==> src/rtl/store_drain.sv <==
// rtl/store_drain.sv - one-entry store drain buffer between store queue and D-cache write port
// Optional feature macro: STORE_DRAIN_TAG_CHECK_EN (commit-tag FIFO and sticky tag_err_o)
module store_drain #(
    parameter int ROB_IDX_WIDTH = 6,
    parameter int ADDR_WIDTH    = 32,
    parameter int DATA_WIDTH    = 32,
    parameter int SQ_DEPTH      = 16
) (
    input  logic                             clk_i,
    input  logic                             rst_ni,
    input  logic                             flush_i,
    input  logic                             commit_valid_i,
    input  logic [ROB_IDX_WIDTH-1:0]         commit_rob_tag_i,
    input  logic                             sq_head_valid_i,
    input  logic [ROB_IDX_WIDTH-1:0]         sq_head_rob_tag_i,
    input  logic [ADDR_WIDTH-1:0]            sq_head_addr_i,
    input  logic [DATA_WIDTH-1:0]            sq_head_data_i,
    input  logic [DATA_WIDTH/8-1:0]          sq_head_be_i,
    output logic                             sq_pop_valid_o,
    output logic                             mem_req_valid_o,
    input  logic                             mem_req_ready_i,
    output logic [ADDR_WIDTH-1:0]            mem_req_addr_o,
    output logic [DATA_WIDTH-1:0]            mem_req_data_o,
    output logic [DATA_WIDTH/8-1:0]          mem_req_be_o,
    input  logic                             mem_resp_valid_i,
    output logic [$clog2(SQ_DEPTH+1)-1:0]    pending_o,
    output logic                             drain_idle_o,
    output logic                             tag_err_o
);

    localparam int CNT_W = $clog2(SQ_DEPTH + 1);
    localparam int BE_W  = DATA_WIDTH / 8;
    localparam logic [CNT_W-1:0] PEND_MAX = CNT_W'(SQ_DEPTH);
    localparam logic [CNT_W-1:0] PEND_ONE = CNT_W'(1);

    typedef enum logic [1:0] {
        S_IDLE = 2'd0,
        S_REQ  = 2'd1,
        S_RESP = 2'd2
    } state_t;

    state_t                   r_state;
    state_t                   w_state_nxt;
    logic [CNT_W-1:0]         r_pend;
    logic                     w_pop;
    logic                     w_req_valid;

    logic [ADDR_WIDTH-1:0]    r_buf_addr;
    logic [DATA_WIDTH-1:0]    r_buf_data;
    logic [BE_W-1:0]          r_buf_be;
    logic [ROB_IDX_WIDTH-1:0] r_buf_tag;

    // FSM state register; reset drops any in-flight store immediately
    always_ff @(posedge clk_i or negedge rst_ni) begin
        if (!rst_ni) begin
            r_state <= S_IDLE;
        end else begin
            r_state <= w_state_nxt;
        end
    end

    // Next-state and control decode; pop only uses the registered count, so a
    // commit in the same cycle cannot release its own store
    always_comb begin
        w_state_nxt = r_state;
        w_pop       = 1'b0;
        w_req_valid = 1'b0;
        case (r_state)
            S_IDLE: begin
                w_pop = sq_head_valid_i && (r_pend != '0);
                if (w_pop) begin
                    w_state_nxt = S_REQ;
                end
            end
            S_REQ: begin
                w_req_valid = 1'b1;
                if (mem_req_ready_i) begin
                    w_state_nxt = S_RESP;
                end
            end
            S_RESP: begin
                if (mem_resp_valid_i) begin
                    w_state_nxt = S_IDLE;
                end
            end
            default: begin
                w_state_nxt = S_IDLE;
            end
        endcase
    end

    // Committed-but-not-popped counter; flush never touches it because
    // committed stores are architectural
    always_ff @(posedge clk_i or negedge rst_ni) begin
        if (!rst_ni) begin
            r_pend <= '0;
        end else if (commit_valid_i && !w_pop) begin
            r_pend <= r_pend + PEND_ONE;
        end else if (!commit_valid_i && w_pop) begin
            r_pend <= r_pend - PEND_ONE;
        end
    end

    // Drain buffer captures the SQ head on pop and holds it until the write completes
    always_ff @(posedge clk_i or negedge rst_ni) begin
        if (!rst_ni) begin
            r_buf_addr <= '0;
            r_buf_data <= '0;
            r_buf_be   <= '0;
            r_buf_tag  <= '0;
        end else if (w_pop) begin
            r_buf_addr <= sq_head_addr_i;
            r_buf_data <= sq_head_data_i;
            r_buf_be   <= sq_head_be_i;
            r_buf_tag  <= sq_head_rob_tag_i;
        end
    end

    assign sq_pop_valid_o  = w_pop;
    assign mem_req_valid_o = w_req_valid;
    assign mem_req_addr_o  = w_req_valid ? r_buf_addr : '0;
    assign mem_req_data_o  = w_req_valid ? r_buf_data : '0;
    assign mem_req_be_o    = w_req_valid ? r_buf_be   : '0;
    assign pending_o       = r_pend;
    assign drain_idle_o    = (r_pend == '0) && (r_state == S_IDLE);

    // The buffered tag is kept for debug visibility; flush only matters upstream
    logic w_unused_misc;
    assign w_unused_misc = ^{flush_i, r_buf_tag};

`ifdef STORE_DRAIN_TAG_CHECK_EN
    localparam int PTR_W = (SQ_DEPTH > 1) ? $clog2(SQ_DEPTH) : 1;
    localparam logic [PTR_W-1:0] PTR_LAST = PTR_W'(SQ_DEPTH - 1);
    localparam logic [PTR_W-1:0] PTR_ONE  = PTR_W'(1);

    logic [ROB_IDX_WIDTH-1:0] r_tag_mem [SQ_DEPTH];
    logic [PTR_W-1:0]         r_wr_ptr;
    logic [PTR_W-1:0]         r_rd_ptr;
    logic                     r_tag_err;

    // Tag FIFO storage; occupancy mirrors r_pend so no separate count is kept
    always_ff @(posedge clk_i) begin
        if (commit_valid_i) begin
            r_tag_mem[r_wr_ptr] <= commit_rob_tag_i;
        end
    end

    // FIFO pointers wrap explicitly so non-power-of-two depths work
    always_ff @(posedge clk_i or negedge rst_ni) begin
        if (!rst_ni) begin
            r_wr_ptr <= '0;
            r_rd_ptr <= '0;
        end else begin
            if (commit_valid_i) begin
                r_wr_ptr <= (r_wr_ptr == PTR_LAST) ? '0 : r_wr_ptr + PTR_ONE;
            end
            if (w_pop) begin
                r_rd_ptr <= (r_rd_ptr == PTR_LAST) ? '0 : r_rd_ptr + PTR_ONE;
            end
        end
    end

    // Sticky mismatch flag; a bad tag is reported but the store still drains
    always_ff @(posedge clk_i or negedge rst_ni) begin
        if (!rst_ni) begin
            r_tag_err <= 1'b0;
        end else if (w_pop && (r_tag_mem[r_rd_ptr] != sq_head_rob_tag_i)) begin
            r_tag_err <= 1'b1;
        end
    end

    assign tag_err_o = r_tag_err;
`else
    logic w_unused_tags;
    assign w_unused_tags = ^{commit_rob_tag_i, sq_head_rob_tag_i};
    assign tag_err_o     = 1'b0;
`endif

    // The ROB must never retire more stores than the SQ can hold
    a_no_overflow: assert property (@(posedge clk_i) disable iff (!rst_ni)
        !(commit_valid_i && (r_pend == PEND_MAX) && !w_pop));

    // A pop always consumes a counted commit
    a_no_underflow: assert property (@(posedge clk_i) disable iff (!rst_ni)
        !(w_pop && (r_pend == '0)));

endmodule

==> config.mk <==
export PLATFORM = asap7
export DESIGN_NAME = store_drain
export DESIGN_NICKNAME = d
export VERILOG_FILES = /design/src/rtl/store_drain.sv
export SDC_FILE = /design/constraint.sdc
export NUM_CORES = 1
export LEC_CHECK = 0
export ABC_AREA = 1
export CORE_MARGIN = 1
export CORE_UTILIZATION = 55
export CORNER = TC
export CTS_CLUSTER_DIAMETER = 8
export CTS_CLUSTER_SIZE = 28
export DETAILED_ROUTE_END_ITERATION = 8
export DONT_BUFFER_PORTS = 1
export PLACE_DENSITY = 0.75
export SLEW_MARGIN = 15
export SYNTH_ARGS = -nofsm -noshare
export SYNTH_HDL_FRONTEND = slang
export SYNTH_SLANG_ARGS = --single-unit
==> constraint.sdc <==
# times in ps, capacitances in fF
create_clock -name clk_i -period 494 [get_ports clk_i]
set_input_delay 49.4 -clock clk_i [delete_from_list [all_inputs] [get_ports clk_i]]
set_output_delay 49.4 -clock clk_i [all_outputs]
set_load 1 [all_outputs]
==> out/results.txt, run 1 <==
Die ar. - 149.2 um2
vias - 4,406
data arrival time of the worst path - 453 ps
Slew headroom - 0.3663
H-tree depth - 3
Root Driver - BUFx2
Avg Cell Area, Syn - 0.1313 um2
Final Setup Violations - 0
Num CTS Buffers - 9
worst path cell trace - NAND2x1 > NOR2x1 > OAI21x1 > NAND2x2 > INVx1 > FAx1 > FAx1 > XOR2x2 > AND3x1 > NOR2x1 > NAND2x1
die height - 12.21 um
worst hold path stage count - 2
Top Metal Used - M5
setup total negative slack - 0 ps
IO buf count - 0
most common cell after layout, fill and taps aside - BUFx2
I/O Pins - 164
Layout area overhead - 25.58%
kind of critical path - reg -> reg
first-pass GRT wire length - 1919 um
sequential area share after synthesis - 0.4954
Placed Area - 60.61 um2
Worst-Skew Late Latency - 63 ps
Syn Std Cell Area - 57.39 um2
WL M3 - 613 um
cts hold-fix bufs - 97
slowest cell delay on critical path - 89 ps
Power Density - 13,200 nW/um2
Setup Skew - 6.016 ps
worst r2r path cells - 11
global route total overflow - 0
LEAKAGE - 0.04332 uW
clock sinks - 75
crit end category - flip-flop
WL/cell - 1.807 um
Final Max Slew Viols - 0
fmax - 2469 MHz
DR WL M4 - 178 um
vias in the first global route - 3,993
Hold Fails Final Rpt - 0
WL M2 - 416 um
routed wire length - 1281 um
Synth Instances - 437
VDD IR max - 4.928 mV
fin crit period - 405.1 ps
num rows - 37
CTS tree - built
Yosys cell types - 23
vias per inst - 6.214
largest net degree at the start of global routing - 89
n_diodes - 0
Post-DRT Antenna Nets - 0
post-route clock period utilization - 0.8200
core area - 101.4 um2
DP HPWL - 760.7 um
Fin Hold WS - 5.978 ps
Crit-path slowest cell - DFFASRHQNx1
filler cell count - 475
DIE WIDTH - 12.21 um
starting density of the core - 0.5658
drt first pass iters - 4
CTS max path bufs - 2
critical-path maximum fanout - 7
design area - 72.07 um2
total chip power - 951.1 uW
RSZ-0062 raised after global routing - false
Total GRT Usage - 0.09926
worst min-delay path category - in -> reg
routability cong. - 0.5595
DRT iter0 DRCs - 108
outcome - complete, no violations
Synth warnings - 1
Final #Nets - 723
# DRC - 0
Max-cap violations - 0
clock transition at the registers of the reported paths - 33 ps
register bit total from synthesis - 75
worst-margin pin slew - 202.8 ps
commonest cells after routing, fill and taps aside - 150 x BUFx2, 79 x INVx1, 75 x DFFASRHQNx1, 75 x TIEHIx1, 74 x NOR2x1
fraction of layout cells with a size suffix above 1 - 0.2567
Critical Path Source Type - flip-flop
Req. time, crit path - 542 ps
post-CTS setup buffers - 0
## cells in the mapped netlist, drive strengths merged
cell	number	area share
AND2	1	0.0015
AND3	70	0.11
AND4	2	0.0036
AO21	71	0.11
AOI21	3	0.0061
BUF	33	0.047
DFFASRHQN	75	0.50
FA	2	0.0071
INV	81	0.062
NAND2	10	0.016
NAND3	5	0.014
NOR2	74	0.11
NOR3	1	0.0028
OAI21	3	0.0061
OR3	2	0.0030
TIEHI	1	0.00076
TIELO	1	0.00076
XOR2	2	0.0056
## sequential cells by signal, indices dropped and copies added (netlist names)
signal	flops
r_buf_addr	32
r_buf_data	32
r_buf_be	4
r_state	2
pending_o	5
## report_power, final
| group | total, uW | switching, uW | internal [uW] |
|---|---|---|---|
| clock | 88.1 | 54.4 | 33.8 |
| sequential | 378 | 73.2 | 305 |
| combinational | 484 | 261 | 223 |
## path summary, 6_finish.rpt
check | from | endpoint | slack, ps
worst max-delay path | r_state[0] | pending_o[3] | 89
worst min-delay path | mem_req_ready_i | r_state[1] | 6
worst max register to register | r_state[0] | pending_o[3] | 89
worst min register to register | r_buf_addr[4] | r_buf_addr[4] | 75
max in group asynchronous | rst_ni | r_buf_addr[30] | 443
min in group asynchronous | rst_ni | r_state[0] | 10
## worst max-delay path: cells and delay by family (launching register included)
family          cells  cell delay [ps]
flops               1               89
buf+inv             1               19
xor+xnor            1               46
fa+ha+maj           2               86
compound gates      1               26
simple gates        6              122
## layer usage
layer  track usage  vias to the layer above
M1               -                     1667
M2          0.2127                     2276
M3          0.1907                      370
M4         0.04571                       93
M5         0.04367                        0
M6               0                        0
M7               0                        -
## cell families after synthesis
family	Yosys count	synth area share
xor+xnor	2	0.005589
fa+ha+maj	2	0.007114
simple gates	165	0.2607
other cells	2	0.001524
flops	75	0.4954
buf+inv	114	0.1092
compound gates	77	0.1204
## area by class of cell
type                            count  area (um2)  area share
Clock buffer                       12       1.079     0.01497
Inverter                           81       3.572     0.04957
Multi-Input combinational cell    246       22.60      0.3136
Sequential cell                    75       28.43      0.3945
Tap cell                           74       2.158     0.02994
Tie cell                           76       3.324     0.04613
Timing Repair Buffer              145       10.91      0.1513
## through the flow
step	cells	setup WS, ps	utilization
2_1_floorplan	511	116.5	-
3_3_place_gp	556	95.52	0.5976
3_5_place_dp	556	88.48	0.5976
4_1_cts	665	88.43	0.6790
5_1_grt	709	74.54	0.7106
6_report	709	88.90	0.7106
No activity file was read; power rests on OpenSTA's default activity.
==> run 2, diff against run 1 <==
--- a/config.mk
+++ b/config.mk
@@ -5,7 +5,7 @@
 export SDC_FILE = /design/constraint.sdc
 export NUM_CORES = 1
 export LEC_CHECK = 0
-export ABC_AREA = 1
+export ABC_AREA = 0
 export CORE_MARGIN = 1
 export CORE_UTILIZATION = 55
 export CORNER = TC
@@ -13,7 +13,7 @@
 export CTS_CLUSTER_SIZE = 28
 export DETAILED_ROUTE_END_ITERATION = 8
 export DONT_BUFFER_PORTS = 1
-export PLACE_DENSITY = 0.75
+export PLACE_DENSITY = 0.78
 export SLEW_MARGIN = 15
 export SYNTH_ARGS = -nofsm -noshare
 export SYNTH_HDL_FRONTEND = slang
==> constraint.sdc (replaced) <==
# times in ps, capacitances in fF
create_clock -name clk_i -period 370 [get_ports clk_i]
set_input_delay 37 -clock clk_i [delete_from_list [all_inputs] [get_ports clk_i]]
set_output_delay 37 -clock clk_i [all_outputs]
set_load 1 [all_outputs]
==> run 2 against run 1 <==
  * Hold slack lost 1.2 ps
  * Via count shrank 7.7%
  * Sequential share of layout area shrank 0.33 points
  * Combinational power grew 46%
  * Synthesized area shrank 5.9%
==> out/results.txt, run 2 <==
fin util - 0.7567
Setup Skew - 7.155 ps
global route total overflow - 0
crit end category - flip-flop
cts hold-fix bufs - 101
worst r2r path cells - 9
worst hold path stage count - 3
area occupied by multi-input gates - 22.13 um2
DP HPWL - 708.4 um
Yosys top cell area share - 0.5263
post-CTS setup buffers - 0
most common cell after layout, fill and taps aside - BUFx2
sequential area share after synthesis - 0.5263
filler cell count - 422
asr flop ratio synth - 1.000
n_diodes - 0
critical-path maximum fanout - 5
Most used DFF post-synth - DFFASRHQNx1
Syn Std Cell Area - 54.02 um2
Layout area overhead - 34.55%
DRT iter0 DRCs - 80
routability cong. - 0.5379
Reg area - 28.43 um2
outcome - complete, no violations
Worst-Skew Late Latency - 64 ps
most common cell in the netlist - DFFASRHQNx1
Yosys cell types - 26
Final #Nets - 690
largest net degree at the start of global routing - 58
vias - 4,068
Hold EP - r_buf_data[12]
Die ar. - 141.8 um2
Synth Instances - 343
data arrival time of the worst path - 384 ps
die height - 11.91 um
WL/cell - 1.826 um
Hold Fails Final Rpt - 0
Req. time, crit path - 419 ps
setup slack, reg-to-reg - 35 ps
worst-margin pin slew - 194.5 ps
starting density of the core - 0.5624
first-pass GRT wire length - 1719 um
register bit total from synthesis - 75
core area - 96.05 um2
CTS max path bufs - 2
Synth warnings - 1
RSZ-0062 raised after global routing - false
Num CTS Buffers - 9
Max-cap violations - 0
VDD IR max - 7.379 mV
commonest cells after routing, fill and taps aside - 197 x BUFx2, 75 x DFFASRHQNx1, 75 x TIEHIx1
Final Setup Violations - 0
fin crit period - 335.4 ps
Power Density - 18,690 nW/um2
fmax - 2982 MHz
Hold Path Origin - sq_head_data_i[12]
total chip power - 1358 uW
drt first pass iters - 4
# DRC - 0
CTS tree - built
routed wire length - 1236 um
vias in the first global route - 3,575
Post-DRT Antenna Nets - 0
clock transition at the registers of the reported paths - 39 ps
clock sinks - 75
Total GRT Usage - 0.09616
Final Max Slew Viols - 0
largest cells by area after synthesis - DFFASRHQNx1 53%, OA21x2 13%, NAND2x1 11%
R2R Path Start - pending_o[1]
R2R Path End - pending_o[3]
kind of critical path - reg -> reg
setup total negative slack - 0 ps
DIE WIDTH - 11.91 um
Synth top cells by count - 75 x DFFASRHQNx1, 71 x NAND2x1, 69 x OA21x2, 68 x NOR2x1, 12 x INVx1
num rows - 36
H-tree depth - 3
post-route clock period utilization - 0.9064
cell taking the most area after synthesis - DFFASRHQNx1
fraction of layout cells with a size suffix above 1 - 0.4711
I/O Pins - 164
worst min-delay path category - in -> reg
Slew headroom - 0.3921
Avg Cell Area, Syn - 0.1575 um2
LEAKAGE - 0.04776 uW
IO buf count - 0
Root Driver - BUFx2
Critical Path Source Type - flip-flop
vias per inst - 6.009
run 2: final cells by class:
type | count | area share
clock buffer | 11 | 0.01244
clock inverter | 4 | 0.004413
inverter | 13 | 0.009228
multi-input combinational | 230 | 0.3045
sequential | 75 | 0.3912
tap | 72 | 0.02889
tie | 76 | 0.04574
timing repair buffer | 196 | 0.2036
run 2: critical path, cell delays in order, from the launching register on:
cell and delay (ps):
DFFASRHQNx1 80, AND5x2 53, OAI21x1 14, INVx1 15, FAx1 32, FAx1 32
INVx1 20, OR4x1 38, OA21x2 21, XNOR2x1 13
run 2: worst max-delay path by stage:
| stage | to | from |
|---|---|---|
| 6_report | pending_o[3] | pending_o[1] |
| 3_5_place_dp | pending_o[3] | pending_o[1] |
| 4_1_cts | pending_o[3] | pending_o[1] |
| 2_1_floorplan | pending_o[3] | pending_o[0] |
| 3_3_place_gp | pending_o[3] | pending_o[1] |
| 5_1_grt | mem_req_addr_o[16] | r_state[0] |
run 2: metal layers:
metal  global-route usage  routed length, um
M2                 0.2055                389
M3                 0.1813                605
M7                      0                  0
M6                      0                  0
M5                0.04073                 80
M4                0.05032                160
run 2: cells by family (layout without fill, tap and decap cells):
logic type | count (synthesis) | after routing | share of synthesized area
other | 2 | 76 | 0.001619
DFF | 75 | 75 | 0.5263
buffers and inverters | 36 | 224 | 0.06235
AOI/OAI and AO/OA | 75 | 75 | 0.1428
xor gates and xnor gates | 3 | 3 | 0.009177
adders and majority gates | 2 | 2 | 0.007557
and+or+nand+nor | 150 | 150 | 0.2502
run 2: power by group:
group          switching, uW  internal (uW)  leakage, uW
Combinational            338            367       0.0324
Clock                   83.2           40.8      0.00128
Sequential               107            423       0.0141
run 2: through the flow:
step	cells	hold WS, ps	cell area [um2]	setup slack [ps]
after detailed placement	474	16.87	57.65	36.99
after CTS	590	-28.90	66.34	38.08
after global routing	677	0.03125	72.68	23.71
after global placement	474	17.20	57.65	40.40
final	677	4.796	72.68	34.65
after floorplan	417	15.84	57.26	29.45
==> run 3, diff against run 2 <==
--- a/config.mk
+++ b/config.mk
@@ -6,15 +6,19 @@
 export NUM_CORES = 1
 export LEC_CHECK = 0
 export ABC_AREA = 0
+export CELL_PAD_IN_SITES_DETAIL_PLACEMENT = 0
+export CELL_PAD_IN_SITES_GLOBAL_PLACEMENT = 1
 export CORE_MARGIN = 1
-export CORE_UTILIZATION = 55
+export CORE_UTILIZATION = 44
 export CORNER = TC
 export CTS_CLUSTER_DIAMETER = 8
 export CTS_CLUSTER_SIZE = 28
 export DETAILED_ROUTE_END_ITERATION = 8
 export DONT_BUFFER_PORTS = 1
-export PLACE_DENSITY = 0.78
+export PLACE_DENSITY = 0.79
+export RECOVER_POWER = 100
 export SLEW_MARGIN = 15
 export SYNTH_ARGS = -nofsm -noshare
 export SYNTH_HDL_FRONTEND = slang
 export SYNTH_SLANG_ARGS = --single-unit
+export TNS_END_PERCENT = 50
==> run 3 against run 2 <==
  * Wire length decreased by 9.4%
  * The flow now finishes with violations (slew limit)
  * Clock skew fell by 2.4 ps
  * Critical endpoint is now r_buf_addr[11]
  * Power rose by 2.3%
==> out/results.txt, run 3 (same netlist as run 2, synthesis figures left out) <==
outcome - complete, but fails checks
failing checks - slew limit
Final Setup Violations - 0
critical-path maximum fanout - 50
drt first pass iters - 4
DR WL M4 - 133 um
die height - 13.08 um
global route total overflow - 0
WL M2 - 369 um
routability cong. - 0.5477
Die ar. - 171.1 um2
# DRC - 0
Worst-Skew Late Latency - 62 ps
Total GRT Usage - 0.07964
fin crit period - 342.0 ps
design area - 70.19 um2
DP HPWL - 724.6 um
Slew headroom - -0.1208
LEAKAGE - 0.04571 uW
CTS max path bufs - 2
Placed Area - 57.88 um2
core area - 119.0 um2
DRT iter0 DRCs - 71
I/O Pins - 164
Power Density - 19,800 nW/um2
clock sinks - 75
Final Max Slew Viols - 76
vias in the first global route - 3,662
first-pass GRT wire length - 1723 um
Hold Fails Final Rpt - 0
Fin Hold WS - 11.21 ps
Final #Nets - 647
CTS tree - built
Req. time, crit path - 416 ps
total chip power - 1390 uW
starting density of the core - 0.4540
Root Driver - BUFx4
filler cell count - 580
Num CTS Buffers - 9
post-CTS setup buffers - 0
vias - 3,762
setup total negative slack - 0 ps
fmax - 2924 MHz
fraction of layout cells with a size suffix above 1 - 0.4288
data arrival time of the worst path - 388 ps
WL/cell - 1.745 um
Layout area overhead - 29.93%
Post-DRT Antenna Nets - 0
most common cell after layout, fill and taps aside - BUFx2
post-route clock period utilization - 0.9244
routed wire length - 1120 um
crit end category - flip-flop
vias per inst - 5.860
num rows - 40
kind of critical path - reg -> reg
VDD IR max - 9.344 mV
WL M3 - 539 um
Critical Path Source Type - flip-flop
commonest cells after routing, fill and taps aside - 147 x BUFx2, 75 x DFFASRHQNx1, 75 x TIEHIx1
worst min-delay path category - in -> reg
n_diodes - 0
IO buf count - 0
largest net degree at the start of global routing - 76
worst-margin pin slew - 358.6 ps
clock transition at the registers of the reported paths - 22 ps
cts hold-fix bufs - 101
Max-cap violations - 0
Setup Skew - 4.735 ps
DIE WIDTH - 13.08 um
H-tree depth - 3
RSZ-0062 raised after global routing - false
[run 3: routing by layer]
metal	global-route usage	part of all wire	up-vias
M3	0.1480	0.48	260
M6	0	0	0
M5	0.04525	0.070	0
M1	-	-	1431
M2	0.1661	0.33	1979
M7	0	0	-
M4	0.03767	0.12	92
[run 3: final timing paths]
path                                start             end  slack, ps  depth (start not counted)
setup reg to reg             pending_o[1]  r_buf_addr[11]         28                          5
min in group asynchronous          rst_ni  r_buf_addr[16]         63                          3
max in group asynchronous          rst_ni  r_buf_data[22]        215                          3
hold / removal             commit_valid_i    pending_o[1]         11                          4
setup / recovery             pending_o[1]  r_buf_addr[11]         28                          5
hold reg to reg              pending_o[4]    pending_o[4]         83                          1
[run 3: layout make-up]
type                            instances  area, um2  share of cell area
Clock buffer                           15      1.997             0.02846
Inverter                               13     0.6707            0.009555
Multi-Input combinational cell        230      21.90              0.3120
Sequential cell                        75      28.43              0.4051
Tap cell                               80      2.333             0.03324
Tie cell                               76      3.324             0.04736
Timing Repair Buffer                  153      11.53              0.1643
[run 3: through the flow]
stage          worst slack (ps)    util  std cells
6_report                  27.96  0.5900        642
5_1_grt                   16.67  0.5900        642
4_1_cts                   32.82  0.5661        598
3_5_place_dp              31.12  0.4865        482
3_3_place_gp              39.31  0.4865        482
2_1_floorplan             29.45       -        417
[run 3: power by group]
| group | switching [uW] | total (uW) | internal (uW) |
|---|---|---|---|
| registers | 104 | 528 | 425 |
| clock network | 78.1 | 178 | 99.8 |
| logic | 326 | 683 | 357 |
[run 3: critical path, stage by stage, from the launching register on]
cell	delay (ps)
DFFASRHQNx1	75
AND5x1	59
OR2x4	79
BUFx6f	54
OA21x2	32
BUFx2	18
